### src/rtl/router_rx_deser.sv
// Router ingress deserializer: decodes addr/pad/payload serial frames into a byte FIFO.
// Optional ROUTER_RX_STATS_EN adds saturating packet and drop counters.
module router_rx_deser #(
   parameter int unsigned ADDR_W     = 4,
   parameter int unsigned PAD_CYCLES = 5,
   parameter int unsigned FIFO_DEPTH = 16
) (
   input  logic              clock_i,
   input  logic              reset_i,
   input  logic              din_i,
   input  logic              frame_n_i,
   input  logic              valid_n_i,
   output logic              out_valid_o,
   input  logic              out_ready_i,
   output logic [7:0]        out_data_o,
   output logic [ADDR_W-1:0] out_dest_o,
   output logic              out_last_o,
   output logic              fifo_full_o,
   output logic              pkt_err_o,
   output logic [1:0]        err_code_o
`ifdef ROUTER_RX_STATS_EN
   ,
   output logic [15:0]       pkt_cnt_o,
   output logic [15:0]       drop_cnt_o
`endif
);

   localparam int unsigned AW = $clog2(FIFO_DEPTH);
   localparam int unsigned PW = AW + 1;
   localparam int unsigned EW = ADDR_W + 9;
   localparam int unsigned CW = $clog2(ADDR_W + PAD_CYCLES + 1);

   localparam logic [1:0] ErrTrunc = 2'd1;
   localparam logic [1:0] ErrOvfl  = 2'd2;
   localparam logic [1:0] ErrFrame = 2'd3;

   typedef enum logic [2:0] {StIdle, StAddr, StPad, StData, StDrop} state_e;

   state_e            state_q, state_d;
   logic              frame_prev_q;
   logic [CW-1:0]     cnt_q, cnt_d;
   logic [2:0]        bitcnt_q, bitcnt_d;
   logic [6:0]        byte_q, byte_d;
   logic [ADDR_W-1:0] addr_q, addr_d;
   logic              err_q, err_d;
   logic [1:0]        code_q, code_d;

   logic              push;
   logic [EW-1:0]     push_entry;
   logic [EW-1:0]     mem_q [FIFO_DEPTH];
   logic [PW-1:0]     wr_q, rd_q;
   logic [EW-1:0]     head;
   logic              empty, full, pop;

   assign empty = (wr_q == rd_q);
   assign full  = (wr_q[AW] != rd_q[AW]) && (wr_q[AW-1:0] == rd_q[AW-1:0]);
   assign pop   = !empty && out_ready_i;
   assign head  = mem_q[rd_q[AW-1:0]];

   // Address and payload bits arrive LSB first, so both registers shift right.
   always_comb begin
      state_d    = state_q;
      cnt_d      = cnt_q;
      bitcnt_d   = bitcnt_q;
      byte_d     = byte_q;
      addr_d     = addr_q;
      err_d      = 1'b0;
      code_d     = code_q;
      push       = 1'b0;
      push_entry = {addr_q, frame_n_i, din_i, byte_q};

      unique case (state_q)
         StIdle: begin
            if (!frame_n_i && frame_prev_q) begin
               addr_d  = {din_i, addr_q[ADDR_W-1:1]};
               cnt_d   = CW'(1);
               state_d = StAddr;
            end
         end
         StAddr: begin
            if (frame_n_i || !valid_n_i) begin
               err_d   = 1'b1;
               code_d  = ErrFrame;
               state_d = StIdle;
            end else begin
               addr_d = {din_i, addr_q[ADDR_W-1:1]};
               if (cnt_q == CW'(ADDR_W - 1)) begin
                  cnt_d   = '0;
                  state_d = StPad;
               end else begin
                  cnt_d = cnt_q + CW'(1);
               end
            end
         end
         StPad: begin
            if (frame_n_i || !valid_n_i) begin
               err_d   = 1'b1;
               code_d  = ErrFrame;
               state_d = StIdle;
            end else if (cnt_q == CW'(PAD_CYCLES - 1)) begin
               cnt_d    = '0;
               bitcnt_d = '0;
               state_d  = StData;
            end else begin
               cnt_d = cnt_q + CW'(1);
            end
         end
         StData: begin
            if (!valid_n_i) begin
               if (bitcnt_q == 3'd7) begin
                  bitcnt_d = '0;
                  // A pop in the same cycle frees the slot, so full alone is not overflow.
                  if (full && !pop) begin
                     err_d   = 1'b1;
                     code_d  = ErrOvfl;
                     state_d = frame_n_i ? StIdle : StDrop;
                  end else begin
                     push = 1'b1;
                     if (frame_n_i) begin
                        state_d = StIdle;
                     end
                  end
               end else if (frame_n_i) begin
                  err_d   = 1'b1;
                  code_d  = ErrTrunc;
                  state_d = StIdle;
               end else begin
                  byte_d   = {din_i, byte_q[6:1]};
                  bitcnt_d = bitcnt_q + 3'd1;
               end
            end else if (frame_n_i) begin
               err_d   = 1'b1;
               code_d  = ErrTrunc;
               state_d = StIdle;
            end
         end
         StDrop: begin
            if (frame_n_i) begin
               state_d = StIdle;
            end
         end
         default: state_d = StIdle;
      endcase
   end

   always_ff @(posedge clock_i) begin
      if (reset_i) begin
         state_q      <= StIdle;
         frame_prev_q <= 1'b0;
         cnt_q        <= '0;
         bitcnt_q     <= '0;
         byte_q       <= '0;
         addr_q       <= '0;
         err_q        <= 1'b0;
         code_q       <= '0;
         wr_q         <= '0;
         rd_q         <= '0;
      end else begin
         state_q      <= state_d;
         frame_prev_q <= frame_n_i;
         cnt_q        <= cnt_d;
         bitcnt_q     <= bitcnt_d;
         byte_q       <= byte_d;
         addr_q       <= addr_d;
         err_q        <= err_d;
         code_q       <= code_d;
         if (push) begin
            wr_q <= wr_q + PW'(1);
         end
         if (pop) begin
            rd_q <= rd_q + PW'(1);
         end
      end
   end

   always_ff @(posedge clock_i) begin
      if (push) begin
         mem_q[wr_q[AW-1:0]] <= push_entry;
      end
   end

   // Storage is not reset, so the head is masked to keep outputs zero when empty.
   assign out_valid_o = !empty;
   assign out_data_o  = empty ? 8'h00 : head[7:0];
   assign out_last_o  = empty ? 1'b0 : head[8];
   assign out_dest_o  = empty ? '0 : head[EW-1:9];
   assign fifo_full_o = full;
   assign pkt_err_o   = err_q;
   assign err_code_o  = code_q;

`ifdef ROUTER_RX_STATS_EN
   logic [15:0] pkt_cnt_q, drop_cnt_q;

   always_ff @(posedge clock_i) begin
      if (reset_i) begin
         pkt_cnt_q  <= '0;
         drop_cnt_q <= '0;
      end else begin
         if (push && frame_n_i && (pkt_cnt_q != 16'hFFFF)) begin
            pkt_cnt_q <= pkt_cnt_q + 16'd1;
         end
         if (err_d && (drop_cnt_q != 16'hFFFF)) begin
            drop_cnt_q <= drop_cnt_q + 16'd1;
         end
      end
   end

   assign pkt_cnt_o  = pkt_cnt_q;
   assign drop_cnt_o = drop_cnt_q;
`endif

endmodule

### config.mk
export PLATFORM = asap7
export DESIGN_NAME = router_rx_deser
export DESIGN_NICKNAME = d
export VERILOG_FILES = /design/src/rtl/router_rx_deser.sv
export SDC_FILE = /design/constraint.sdc
export NUM_CORES = 1
export LEC_CHECK = 0
export BUFFER_PORTS_ARGS = -buffer_cell BUFx4_ASAP7_75t_R
export CAP_MARGIN = 10
export CORE_MARGIN = 1
export CORE_UTILIZATION = 55
export CORNER = TC
export DETAILED_ROUTE_END_ITERATION = 7
export PLACE_DENSITY = 0.85
export SLEW_MARGIN = 10
export SYNTH_ARGS = -nofsm -noshare
export SYNTH_HDL_FRONTEND = slang
export SYNTH_SLANG_ARGS = --single-unit
### constraint.sdc
# times in ps, capacitances in fF
create_clock -name clock_i -period 460 [get_ports clock_i]
set_clock_uncertainty 20 [all_clocks]
set_input_delay 46 -clock clock_i [delete_from_list [all_inputs] [get_ports clock_i]]
set_output_delay 46 -clock clock_i [all_outputs]
set_load 2 [all_outputs]
==> results.py, run 1 <==
metrics = {
    "worst_setup_path": {
        "crit_slowest_cell": "DFFHQNx3",
        "critPathKind": "flop to output port",
        "worstPathRequired_ps": 394,
        "cp_max_fo": 10,
        "critical_path.cell_chain": "BUFx6f, BUFx16f, NAND2x1, OA211x2, OR3x1, OA21x2, AND4x1, BUFx4",
        "cp_top_family": "buffers and inverters",
        "arrival_ps": 387,
        "crit_buf_inv": 3,
        "cpPeakStageDelay_ps": 74,
        "start_kind": "flop",
        "worst_setup_path_end_kind": "output port",
    },
    "timing": {
        "worst_slew_pin_slew_ps": 157,
        "rsz0062_at_grt": "false",
        "clock.fmax_mhz": 2210,
        "slew_viol_final": 0,
        "fin_crit_ps": 453,
        "fin_crit_sh_pct": 98.6,
        "setup_viol": 0,
        "relSlewSlack_pct": 50.8,
        "totalNegativeSetupSlack_ps": 0,
        "hold_violations": 0,
    },
    "synth": {
        "synth_area_leaders": "DFFHQNx1 (40%), AOI21x1 (9.3%), NAND2x1 (8.9%)",
        "ys.warnings.count": 1,
        "yosysTopAreaCellShare_pct": 39.7,
        "syn_nets": 1417,
        "ys_seq_area_share_pct": 39.7,
        "ys_ff_latch": 247,
        "ys_types": 32,
        "synth_area_sq_um": 182,
        "syn_area_per_cell_sq_um": 0.129,
        "synthArstFlopShare_pct": 0,
        "netlist_instances": 1411,
        "synth_top_area_cell": "DFFHQNx1",
        "ys_dominant_reg_cell": "DFFHQNx1",
    },
    "global_routing": {
        "grt_use_m4_pct": 2.75,
        "grt_start_max_net_pins": 79,
        "grt_util_m2_pct": 26.7,
        "gr-max-usage-layer": "M2",
        "grt_pass1_vias": 11000,
        "grt-ovfl-total": 0,
        "grt_usage_pct": 11.1,
        "grt_pass1_wl_microns": 5850,
        "grt_use_m3_pct": 22.9,
    },
    "layout": {
        "layout_common_cells": "DFFHQNx1 (245), NAND2x1 (176), AND2x2 (155)",
        "layout_commonest_cell": "DFFHQNx1",
        "final_cells": 1545,
        "drive_above_1_share_pct": 38.6,
        "antenna_cells": 0,
        "area_delta_synth_final_pct": 6.30,
        "fillers": 1467,
        "final_nets": 1400,
    },
    "clocking": {
        "cts-root-buf": "BUFx4",
        "tritoncts": "built",
        "clockBufferDepth": 3,
        "clock-sinks": 247,
        "clk_pin_slew_ps": 17,
        "clkLatencyLatePin_ps": 103,
        "htreeDepth": 1,
        "cts_buffers": 29,
    },
    "die": {
        "floorplan.initialDensity_pct": 56.3,
        "fp.dieH_microns": 20.2,
        "dieArea_sq_um": 407,
        "dieWidth_microns": 20.2,
        "core_area_sq_um": 322,
        "io_pins": 24,
        "fp-row-count": 66,
    },
    "place": {
        "gp_congestion": 0.602,
        "place.detailed.hpwl_microns": 2360,
        "io_buffers": 23,
        "dp.cells": 1460,
    },
    "route": {
        "drc": 0,
        "dr.first_iter.drc_count": 283,
        "routed_wl_microns": 3930,
        "vias_per_cell": 8.06,
        "num_vias": 12500,
        "drt_first_pass_iters": 4,
        "ant_nets": 0,
        "wire_per_inst_microns": 2.55,
    },
    "pwr": {
        "clkPwrFrac_pct": 39.4,
        "leakage_nw": 206,
        "combPwrFrac_pct": 8.1,
        "powerDensity_nw_per_um2": 6600,
        "peakVddDrop_v": 0.00235,
        "swShare_pct": 24.0,
        "switching_power_mw": 0.306,
        "seqPwrFrac_pct": 52.5,
        "p_int_mw": 0.968,
    },
    "status": {
        "status": "finished, final reports clean",
    },
    "job": {
        "drv_cap": 0,
    },
    "min_path": {
        "hp-class": "input pin to flop",
    },
}
## flip-flops by register name, summed over array words and instances, names as in the netlist, named ones only
name	cells
addr_q	4
bitcnt_q	3
byte_q	7
cnt_q	4
err_code_o	2
frame_prev_q	1
mem_q	208
pkt_err_o	1
rd_q	5
state_q	3
wr_q	5
## synth_stat cells (3+ instances only)
cell type  count
AOI21x1      145
XNOR2x2        6
XOR2x2         8
OR2x2         20
NOR3x1         3
AO21x1        26
AO22x1         3
OR4x1         13
OA211x2      108
BUFx3         10
OR3x1         56
NAND3x1        3
NOR2x1         7
OAI21x1       15
AND3x1        21
BUFx2        107
DFFHQNx1     247
AND4x1        24
BUFx4          3
INVx1        124
BUFx6f         6
AO211x2       15
AO32x1         5
NAND2x1      185
AND2x2       155
OA21x2        88
## routing by layer
layer	routed length, microns	vias up	part of all wire, %
M2	1330	6767	34
M5	67	2	1.7
M3	1950	925	50
M1	-	4685	-
M4	577	71	15
M6	1	0	0.025
M7	0	-	0
## repair_timing
action,in CTS,in global routing
hold buffers,14,1
setup buffers,3,5
gates cloned,4,8
pin swaps,0,9
hold endpoints to repair,53,2
gates resized for setup,4,29
setup endpoints to repair,13,14
## logic make-up (layout without fill, tap and decap cells)
kind of cell              count (synthesis)  count (layout)  synth area share, %
AOI/OAI and AO/OA                       408             408                 26.2
xor gates and xnor gates                 14              14                 1.24
buffers and inverters                   250             252                 8.42
DFF                                     247             247                 39.7
and+or+nand+nor                         492             492                 24.4
## final timing paths
check          startpoint            end  slack (ps)  depth (start not counted)
max                  flop  out_data_o[7]           7                          8
min             valid_n_i    bitcnt_q[2]           5                          5
max reg2reg   bitcnt_q[1]   mem_q[1][10]          40                          5
min reg2reg  mem_q[14][8]   mem_q[14][8]          45                          2
## cell type report
| cell class | instances | area [sq um] | area share, % |
|---|---|---|---|
| repair inverters | 1 | 0.0875 | 0.0453 |
| repair buffers | 77 | 9.61 | 4.98 |
| inverters | 124 | 5.54 | 2.87 |
| clock buffers | 48 | 6.90 | 3.57 |
| flip-flops and latches | 247 | 72.1 | 37.4 |
| clock inverters | 2 | 0.146 | 0.0756 |
| well taps | 132 | 3.85 | 2.00 |
| multi-input cells | 914 | 94.7 | 49.1 |
## worst min-delay path: cells and delay by family
family	cells	cell delay, ps
compound gates	2	34
buf+inv	2	38
simple gates	1	21
## per-stage QoR
step	worst slack [ps]	util (%)	total power, mW	hold slack [ps]	cell area, sq um
after detailed placement	58.4	55.9	0.788	45.2	180
after floorplan	124	-	0.772	43.7	182
final	6.65	59.9	1.27	4.81	193
after global placement	62.3	55.9	0.787	45.0	180
after global routing	0.419	59.9	1.30	0.249	193
after CTS	0.399	58.8	1.27	1.26	190
## power groups by stage
stage	logic [mW]	registers (mW)	clock network, mW
2_1_floorplan	0.0943	0.678	0
3_3_place_gp	0.0987	0.688	0
3_5_place_dp	0.0997	0.689	0
4_1_cts	0.102	0.669	0.500
5_1_grt	0.107	0.669	0.523
6_report	0.103	0.669	0.502
Power figures use the tool's default switching activity.
==> inputs of run 2 (changes only) <==
--- a/config.mk
+++ b/config.mk
@@ -11,7 +11,7 @@
 export CORE_UTILIZATION = 55
 export CORNER = TC
 export DETAILED_ROUTE_END_ITERATION = 7
-export PLACE_DENSITY = 0.85
+export PLACE_DENSITY = 0.83
 export SLEW_MARGIN = 10
 export SYNTH_ARGS = -nofsm -noshare
 export SYNTH_HDL_FRONTEND = slang
==> run 2 against run 1 <==
  * Core utilization down 0.46 points
  * Sequential cell count unchanged
  * Die area unchanged
  * Total power up 0.13%
  * Via count down 2.5%
  * Count of clock-buffer cells in the layout up 3
  * Combinational power down 5%
  * Non-clock buffer count down 1
  * First-iteration DRC count down 9.9%
  * Critical path depth down 1
  * Fmax up 0.12%
  * Global-route usage down 0.45 points
  * Largest power group unchanged
==> results.py, run 2 (synthesized netlist as in run 1, its figures left out) <==
metrics = {
    "pwr": {
        "leakage_nw": 201,
        "peakVddDrop_v": 0.00181,
        "clkPwrFrac_pct": 39.5,
        "combPwrFrac_pct": 7.7,
        "switching_power_mw": 0.304,
        "swShare_pct": 23.8,
        "p_int_mw": 0.972,
        "powerDensity_nw_per_um2": 6660,
        "seqPwrFrac_pct": 52.8,
    },
    "timing": {
        "fin_crit_sh_pct": 98.4,
        "rsz0062_at_grt": "true",
        "totalNegativeSetupSlack_ps": 0,
        "hold_violations": 0,
        "setup_viol": 0,
        "slew_viol_final": 0,
        "clock.fmax_mhz": 2210,
        "worst_slew_pin_slew_ps": 232,
        "fin_crit_ps": 453,
        "relSlewSlack_pct": 27.5,
    },
    "clocking": {
        "clock-sinks": 247,
        "clk_pin_slew_ps": 16,
        "cts-root-buf": "BUFx4",
        "tritoncts": "built",
        "cts_buffers": 29,
        "clockBufferDepth": 3,
        "clkLatencyLatePin_ps": 101,
        "htreeDepth": 1,
    },
    "worst_setup_path": {
        "critPathKind": "flop to output port",
        "crit_slowest_cell": "DFFHQNx3",
        "arrival_ps": 387,
        "start_kind": "flop",
        "cpPeakStageDelay_ps": 85,
        "critical_path.cell_chain": "BUFx6f, BUFx8, OA211x2, OR3x1, OA21x2, AND4x1, BUFx4",
        "worstPathRequired_ps": 394,
        "worst_setup_path_end_kind": "output port",
        "cp_max_fo": 15,
    },
    "die": {
        "fp.dieH_microns": 20.2,
        "fp-row-count": 66,
        "dieWidth_microns": 20.2,
        "io_pins": 24,
        "core_area_sq_um": 322,
        "floorplan.initialDensity_pct": 56.3,
        "dieArea_sq_um": 407,
    },
    "route": {
        "drc": 0,
        "ant_nets": 0,
        "wire_per_inst_microns": 2.40,
        "num_vias": 12100,
        "drt_first_pass_iters": 4,
        "vias_per_cell": 7.86,
        "dr.first_iter.drc_count": 255,
        "routed_wl_microns": 3710,
    },
    "status": {
        "status": "finished, final reports clean",
    },
    "place": {
        "io_buffers": 23,
        "gp_congestion": 0.586,
        "place.detailed.hpwl_microns": 2370,
        "place_area_sq_um": 180,
    },
    "global_routing": {
        "grt_pass1_vias": 10800,
        "grt_start_max_net_pins": 83,
        "grt_usage_pct": 10.7,
        "grt-ovfl-total": 0,
        "grt_pass1_wl_microns": 5610,
    },
    "layout": {
        "layout_common_cells": "DFFHQNx1 (245), NAND2x1 (180), AND2x2 (155)",
        "fillers": 1546,
        "layout_commonest_cell": "DFFHQNx1",
        "drive_above_1_share_pct": 38.3,
        "final_area_sq_um": 191,
        "antenna_cells": 0,
        "largest_reg_flops": 208,
        "area_delta_synth_final_pct": 5.48,
        "final_nets": 1398,
    },
    "min_path": {
        "hp-class": "input pin to flop",
    },
    "job": {
        "drv_cap": 0,
    },
}
## run 2: worst max-delay path, delay by kind of cell, from the launching register on
kind | cells | cell delay (ps)
and+or+nand+nor | 2 | 49
DFF | 1 | 85
buffers and inverters | 3 | 91
AOI/OAI and AO/OA | 2 | 55
## run 2: path summary, 6_finish.rpt
kind,start,to,cells past startpoint,slack (ps)
setup / recovery,flop,out_data_o[4],7,7
hold / removal,reset_i,cnt_q[1],5,9
setup reg to reg,bitcnt_q[0],mem_q[1][5],5,54
hold reg to reg,mem_q[11][10],mem_q[11][10],2,46
## run 2: what timing repair did
action	4_1_cts	5_1_grt
setup endpoints to repair	14	13
setup buffers	2	4
resized for setup	10	24
pin swaps	0	9
gates cloned	0	6
hold buffers	16	1
endpoints found under the hold margin	54	1
## run 2: metrics by stage
step	hold WS (ps)	util [%]	setup WS (ps)	cells	power (mW)
final	8.87	59.4	7.21	1545	1.28
after global routing	4.33	59.4	-4.84	1545	1.30
after CTS	0.672	58.6	1.26	1534	1.28
after detailed placement	45.0	55.9	67.6	1464	0.788
after global placement	45.0	55.9	68.9	1464	0.787
after floorplan	43.7	-	124	1411	0.772
## run 2: layout make-up
| class | instances | area (sq um) | area share, % |
|---|---|---|---|
| well taps | 132 | 3.85 | 2.01 |
| multi-input cells | 914 | 94.5 | 49.4 |
| repair buffers | 76 | 8.38 | 4.38 |
| clock inverters | 1 | 0.0729 | 0.0381 |
| flip-flops and latches | 247 | 72.1 | 37.6 |
| inverters | 124 | 5.45 | 2.85 |
| clock buffers | 51 | 7.12 | 3.72 |
## run 2: per-layer routing
layer | wire [microns] | track usage [%] | share of wire (%) | up-vias
M7 | 0 | 0 | 0 | -
M6 | 2 | 0 | 0.054 | 0
M5 | 59 | 1.30 | 1.6 | 2
M4 | 375 | 1.54 | 10 | 68
M3 | 1890 | 22.9 | 51 | 707
M2 | 1390 | 25.6 | 37 | 6683
M1 | - | - | - | 4683
## run 2: power groups by stage
stage               Sequential, mW  Clock, mW  Combinational (mW)
floorplan                    0.678          0              0.0943
global placement             0.693          0              0.0936
detailed placement           0.693          0              0.0945
CTS                          0.674      0.505              0.0972
global route                 0.674      0.526               0.102
finish                       0.674      0.505              0.0977
==> inputs of run 3 (changes only) <==
--- a/config.mk
+++ b/config.mk
@@ -8,10 +8,10 @@
 export BUFFER_PORTS_ARGS = -buffer_cell BUFx4_ASAP7_75t_R
 export CAP_MARGIN = 10
 export CORE_MARGIN = 1
-export CORE_UTILIZATION = 55
+export CORE_UTILIZATION = 45
 export CORNER = TC
 export DETAILED_ROUTE_END_ITERATION = 7
-export PLACE_DENSITY = 0.83
+export PLACE_DENSITY = 0.68
 export SLEW_MARGIN = 10
 export SYNTH_ARGS = -nofsm -noshare
 export SYNTH_HDL_FRONTEND = slang
==> run 3 against run 2 <==
  * Global-route usage decreased by 0.92 points
  * Combinational power shrank 2.0%
  * Sequential share of layout area down 0.72 points
  * Non-clock buffer count up 9
  * Largest cell class unchanged
  * Register-to-register slack lost 4 ps
  * Design area rose by 1.9%
==> results.py, run 3 (synthesized netlist as in run 1, its figures left out) <==
metrics = {
    "clocking": {
        "cts_buffers": 30,
        "cts-root-buf": "BUFx4",
        "clockBufferDepth": 3,
        "clock-sinks": 247,
        "clkLatencyLatePin_ps": 105,
        "clk_pin_slew_ps": 16,
        "tritoncts": "built",
        "htreeDepth": 1,
    },
    "job": {
        "drv_cap": 0,
    },
    "die": {
        "io_pins": 24,
        "dieArea_sq_um": 488,
        "dieWidth_microns": 22.1,
        "fp-row-count": 74,
        "core_area_sq_um": 400,
        "fp.dieH_microns": 22.1,
        "floorplan.initialDensity_pct": 45.3,
    },
    "timing": {
        "fin_crit_sh_pct": 99.3,
        "fin_crit_ps": 457,
        "rsz0062_at_grt": "true",
        "hold_violations": 0,
        "relSlewSlack_pct": 48.4,
        "fin_ws_ps": 3.15,
        "totalNegativeSetupSlack_ps": 0,
        "whs_ps": 5.18,
        "worst_slew_pin_slew_ps": 165,
        "clock.fmax_mhz": 2190,
        "setup_viol": 0,
        "slew_viol_final": 0,
    },
    "pwr": {
        "leakage_nw": 211,
        "powerDensity_nw_per_um2": 6600,
        "combPwrFrac_pct": 7.4,
        "peakVddDrop_v": 0.00278,
        "switching_power_mw": 0.310,
        "swShare_pct": 24.0,
        "p_int_mw": 0.979,
        "seqPwrFrac_pct": 52.4,
        "clkPwrFrac_pct": 40.2,
    },
    "route": {
        "ant_nets": 0,
        "vias_per_cell": 7.86,
        "drc": 0,
        "routed_wl_microns": 4150,
        "wire_per_inst_microns": 2.64,
        "num_vias": 12400,
        "dr.first_iter.drc_count": 278,
        "drt_first_pass_iters": 4,
    },
    "layout": {
        "layout_commonest_cell": "DFFHQNx1",
        "fin_util_pct": 48.8,
        "layout_common_cells": "DFFHQNx1 (245), NAND2x1 (178), AND2x2 (155)",
        "largest_reg_flops": 208,
        "drive_above_1_share_pct": 38.9,
        "antenna_cells": 0,
        "final_nets": 1409,
        "area_delta_synth_final_pct": 7.53,
    },
    "place": {
        "io_buffers": 23,
        "place_ws_ps": 63.1,
        "gp_congestion": 0.567,
        "place.detailed.hpwl_microns": 2560,
    },
    "global_routing": {
        "grt_usage_pct": 9.73,
        "grt_start_max_net_pins": 79,
        "grt_pass1_wl_microns": 5980,
        "grt-ovfl-total": 0,
        "grt_pass1_vias": 10800,
    },
    "status": {
        "status": "finished, final reports clean",
    },
    "min_path": {
        "hp-class": "input pin to flop",
    },
    "worst_setup_path": {
        "worstPathRequired_ps": 394,
        "worst_setup_path_end_kind": "output port",
        "cp_max_fo": 29,
        "arrival_ps": 391,
        "start_kind": "flop",
        "critPathKind": "flop to output port",
    },
}
run 3: cell count changes in the layout (fill, tap and decap cells not counted), sizes merged:
cell  delta
INV      +1
BUF     +11
run 3: layout make-up:
class,instances,area [sq um]
Clock buffer,53,7.33
Clock inverter,1,0.0729
Fill cell,1965,205
Inverter,124,5.51
Multi-Input combinational cell,914,94.6
Sequential cell,247,72.1
Tap cell,148,4.32
Timing Repair Buffer,85,11.2
Timing Repair inverter,1,0.0583
run 3: path summary, 6_finish.rpt:
| path | from | to | slack [ps] | cells after the start |
|---|---|---|---|---|
| max | flop | out_dest_o[0] | 3 | 8 |
| min reg2reg | mem_q[14][7] | mem_q[14][7] | 45 | 2 |
| max reg2reg | bitcnt_q[0] | mem_q[6][3] | 50 | 5 |
| min | reset_i | cnt_q[3] | 5 | 5 |
run 3: per-stage QoR:
step | total power [mW] | instances | area (sq um)
floorplan | 0.772 | 1411 | 182
global placement | 0.787 | 1479 | 181
detailed placement | 0.788 | 1479 | 181
CTS | 1.29 | 1551 | 190
global route | 1.32 | 1573 | 195
finish | 1.29 | 1573 | 195
run 3: power by group through the flow:
stage | combinational [mW] | clock (mW) | sequential (mW)
after floorplan | 0.0943 | 0 | 0.678
after global placement | 0.0929 | 0 | 0.694
after detailed placement | 0.0934 | 0 | 0.694
after CTS | 0.0956 | 0.519 | 0.675
after global routing | 0.0999 | 0.542 | 0.675
final | 0.0957 | 0.518 | 0.675
run 3: repair_timing:
item	CTS	global route
resized for setup	11	44
endpoints found under the hold margin	54	0
setup buffers	3	11
hold buffers	13	0
pin swaps	2	13
endpoints found under the setup margin	14	13
gates cloned	2	11
run 3: per-layer routing:
| metal | GRT usage (%) | up-vias | wire length [microns] |
|---|---|---|---|
| M7 | 0 | - | 0 |
| M6 | 0 | 0 | 0 |
| M5 | 1.42 | 0 | 73 |
| M4 | 1.63 | 64 | 367 |
| M3 | 20.1 | 647 | 2040 |
| M2 | 24.0 | 6942 | 1670 |
| M1 | - | 4706 | - |
run 3: worst max-delay path, stage by stage, from the launching register on:
cell and delay (ps):
DFFHQNx3 73, BUFx12f 26, BUFx16f 26, NAND2x2 16
OA211x2 27, OR3x1 19, OA21x2 23, AND4x1 36
BUFx4f 22
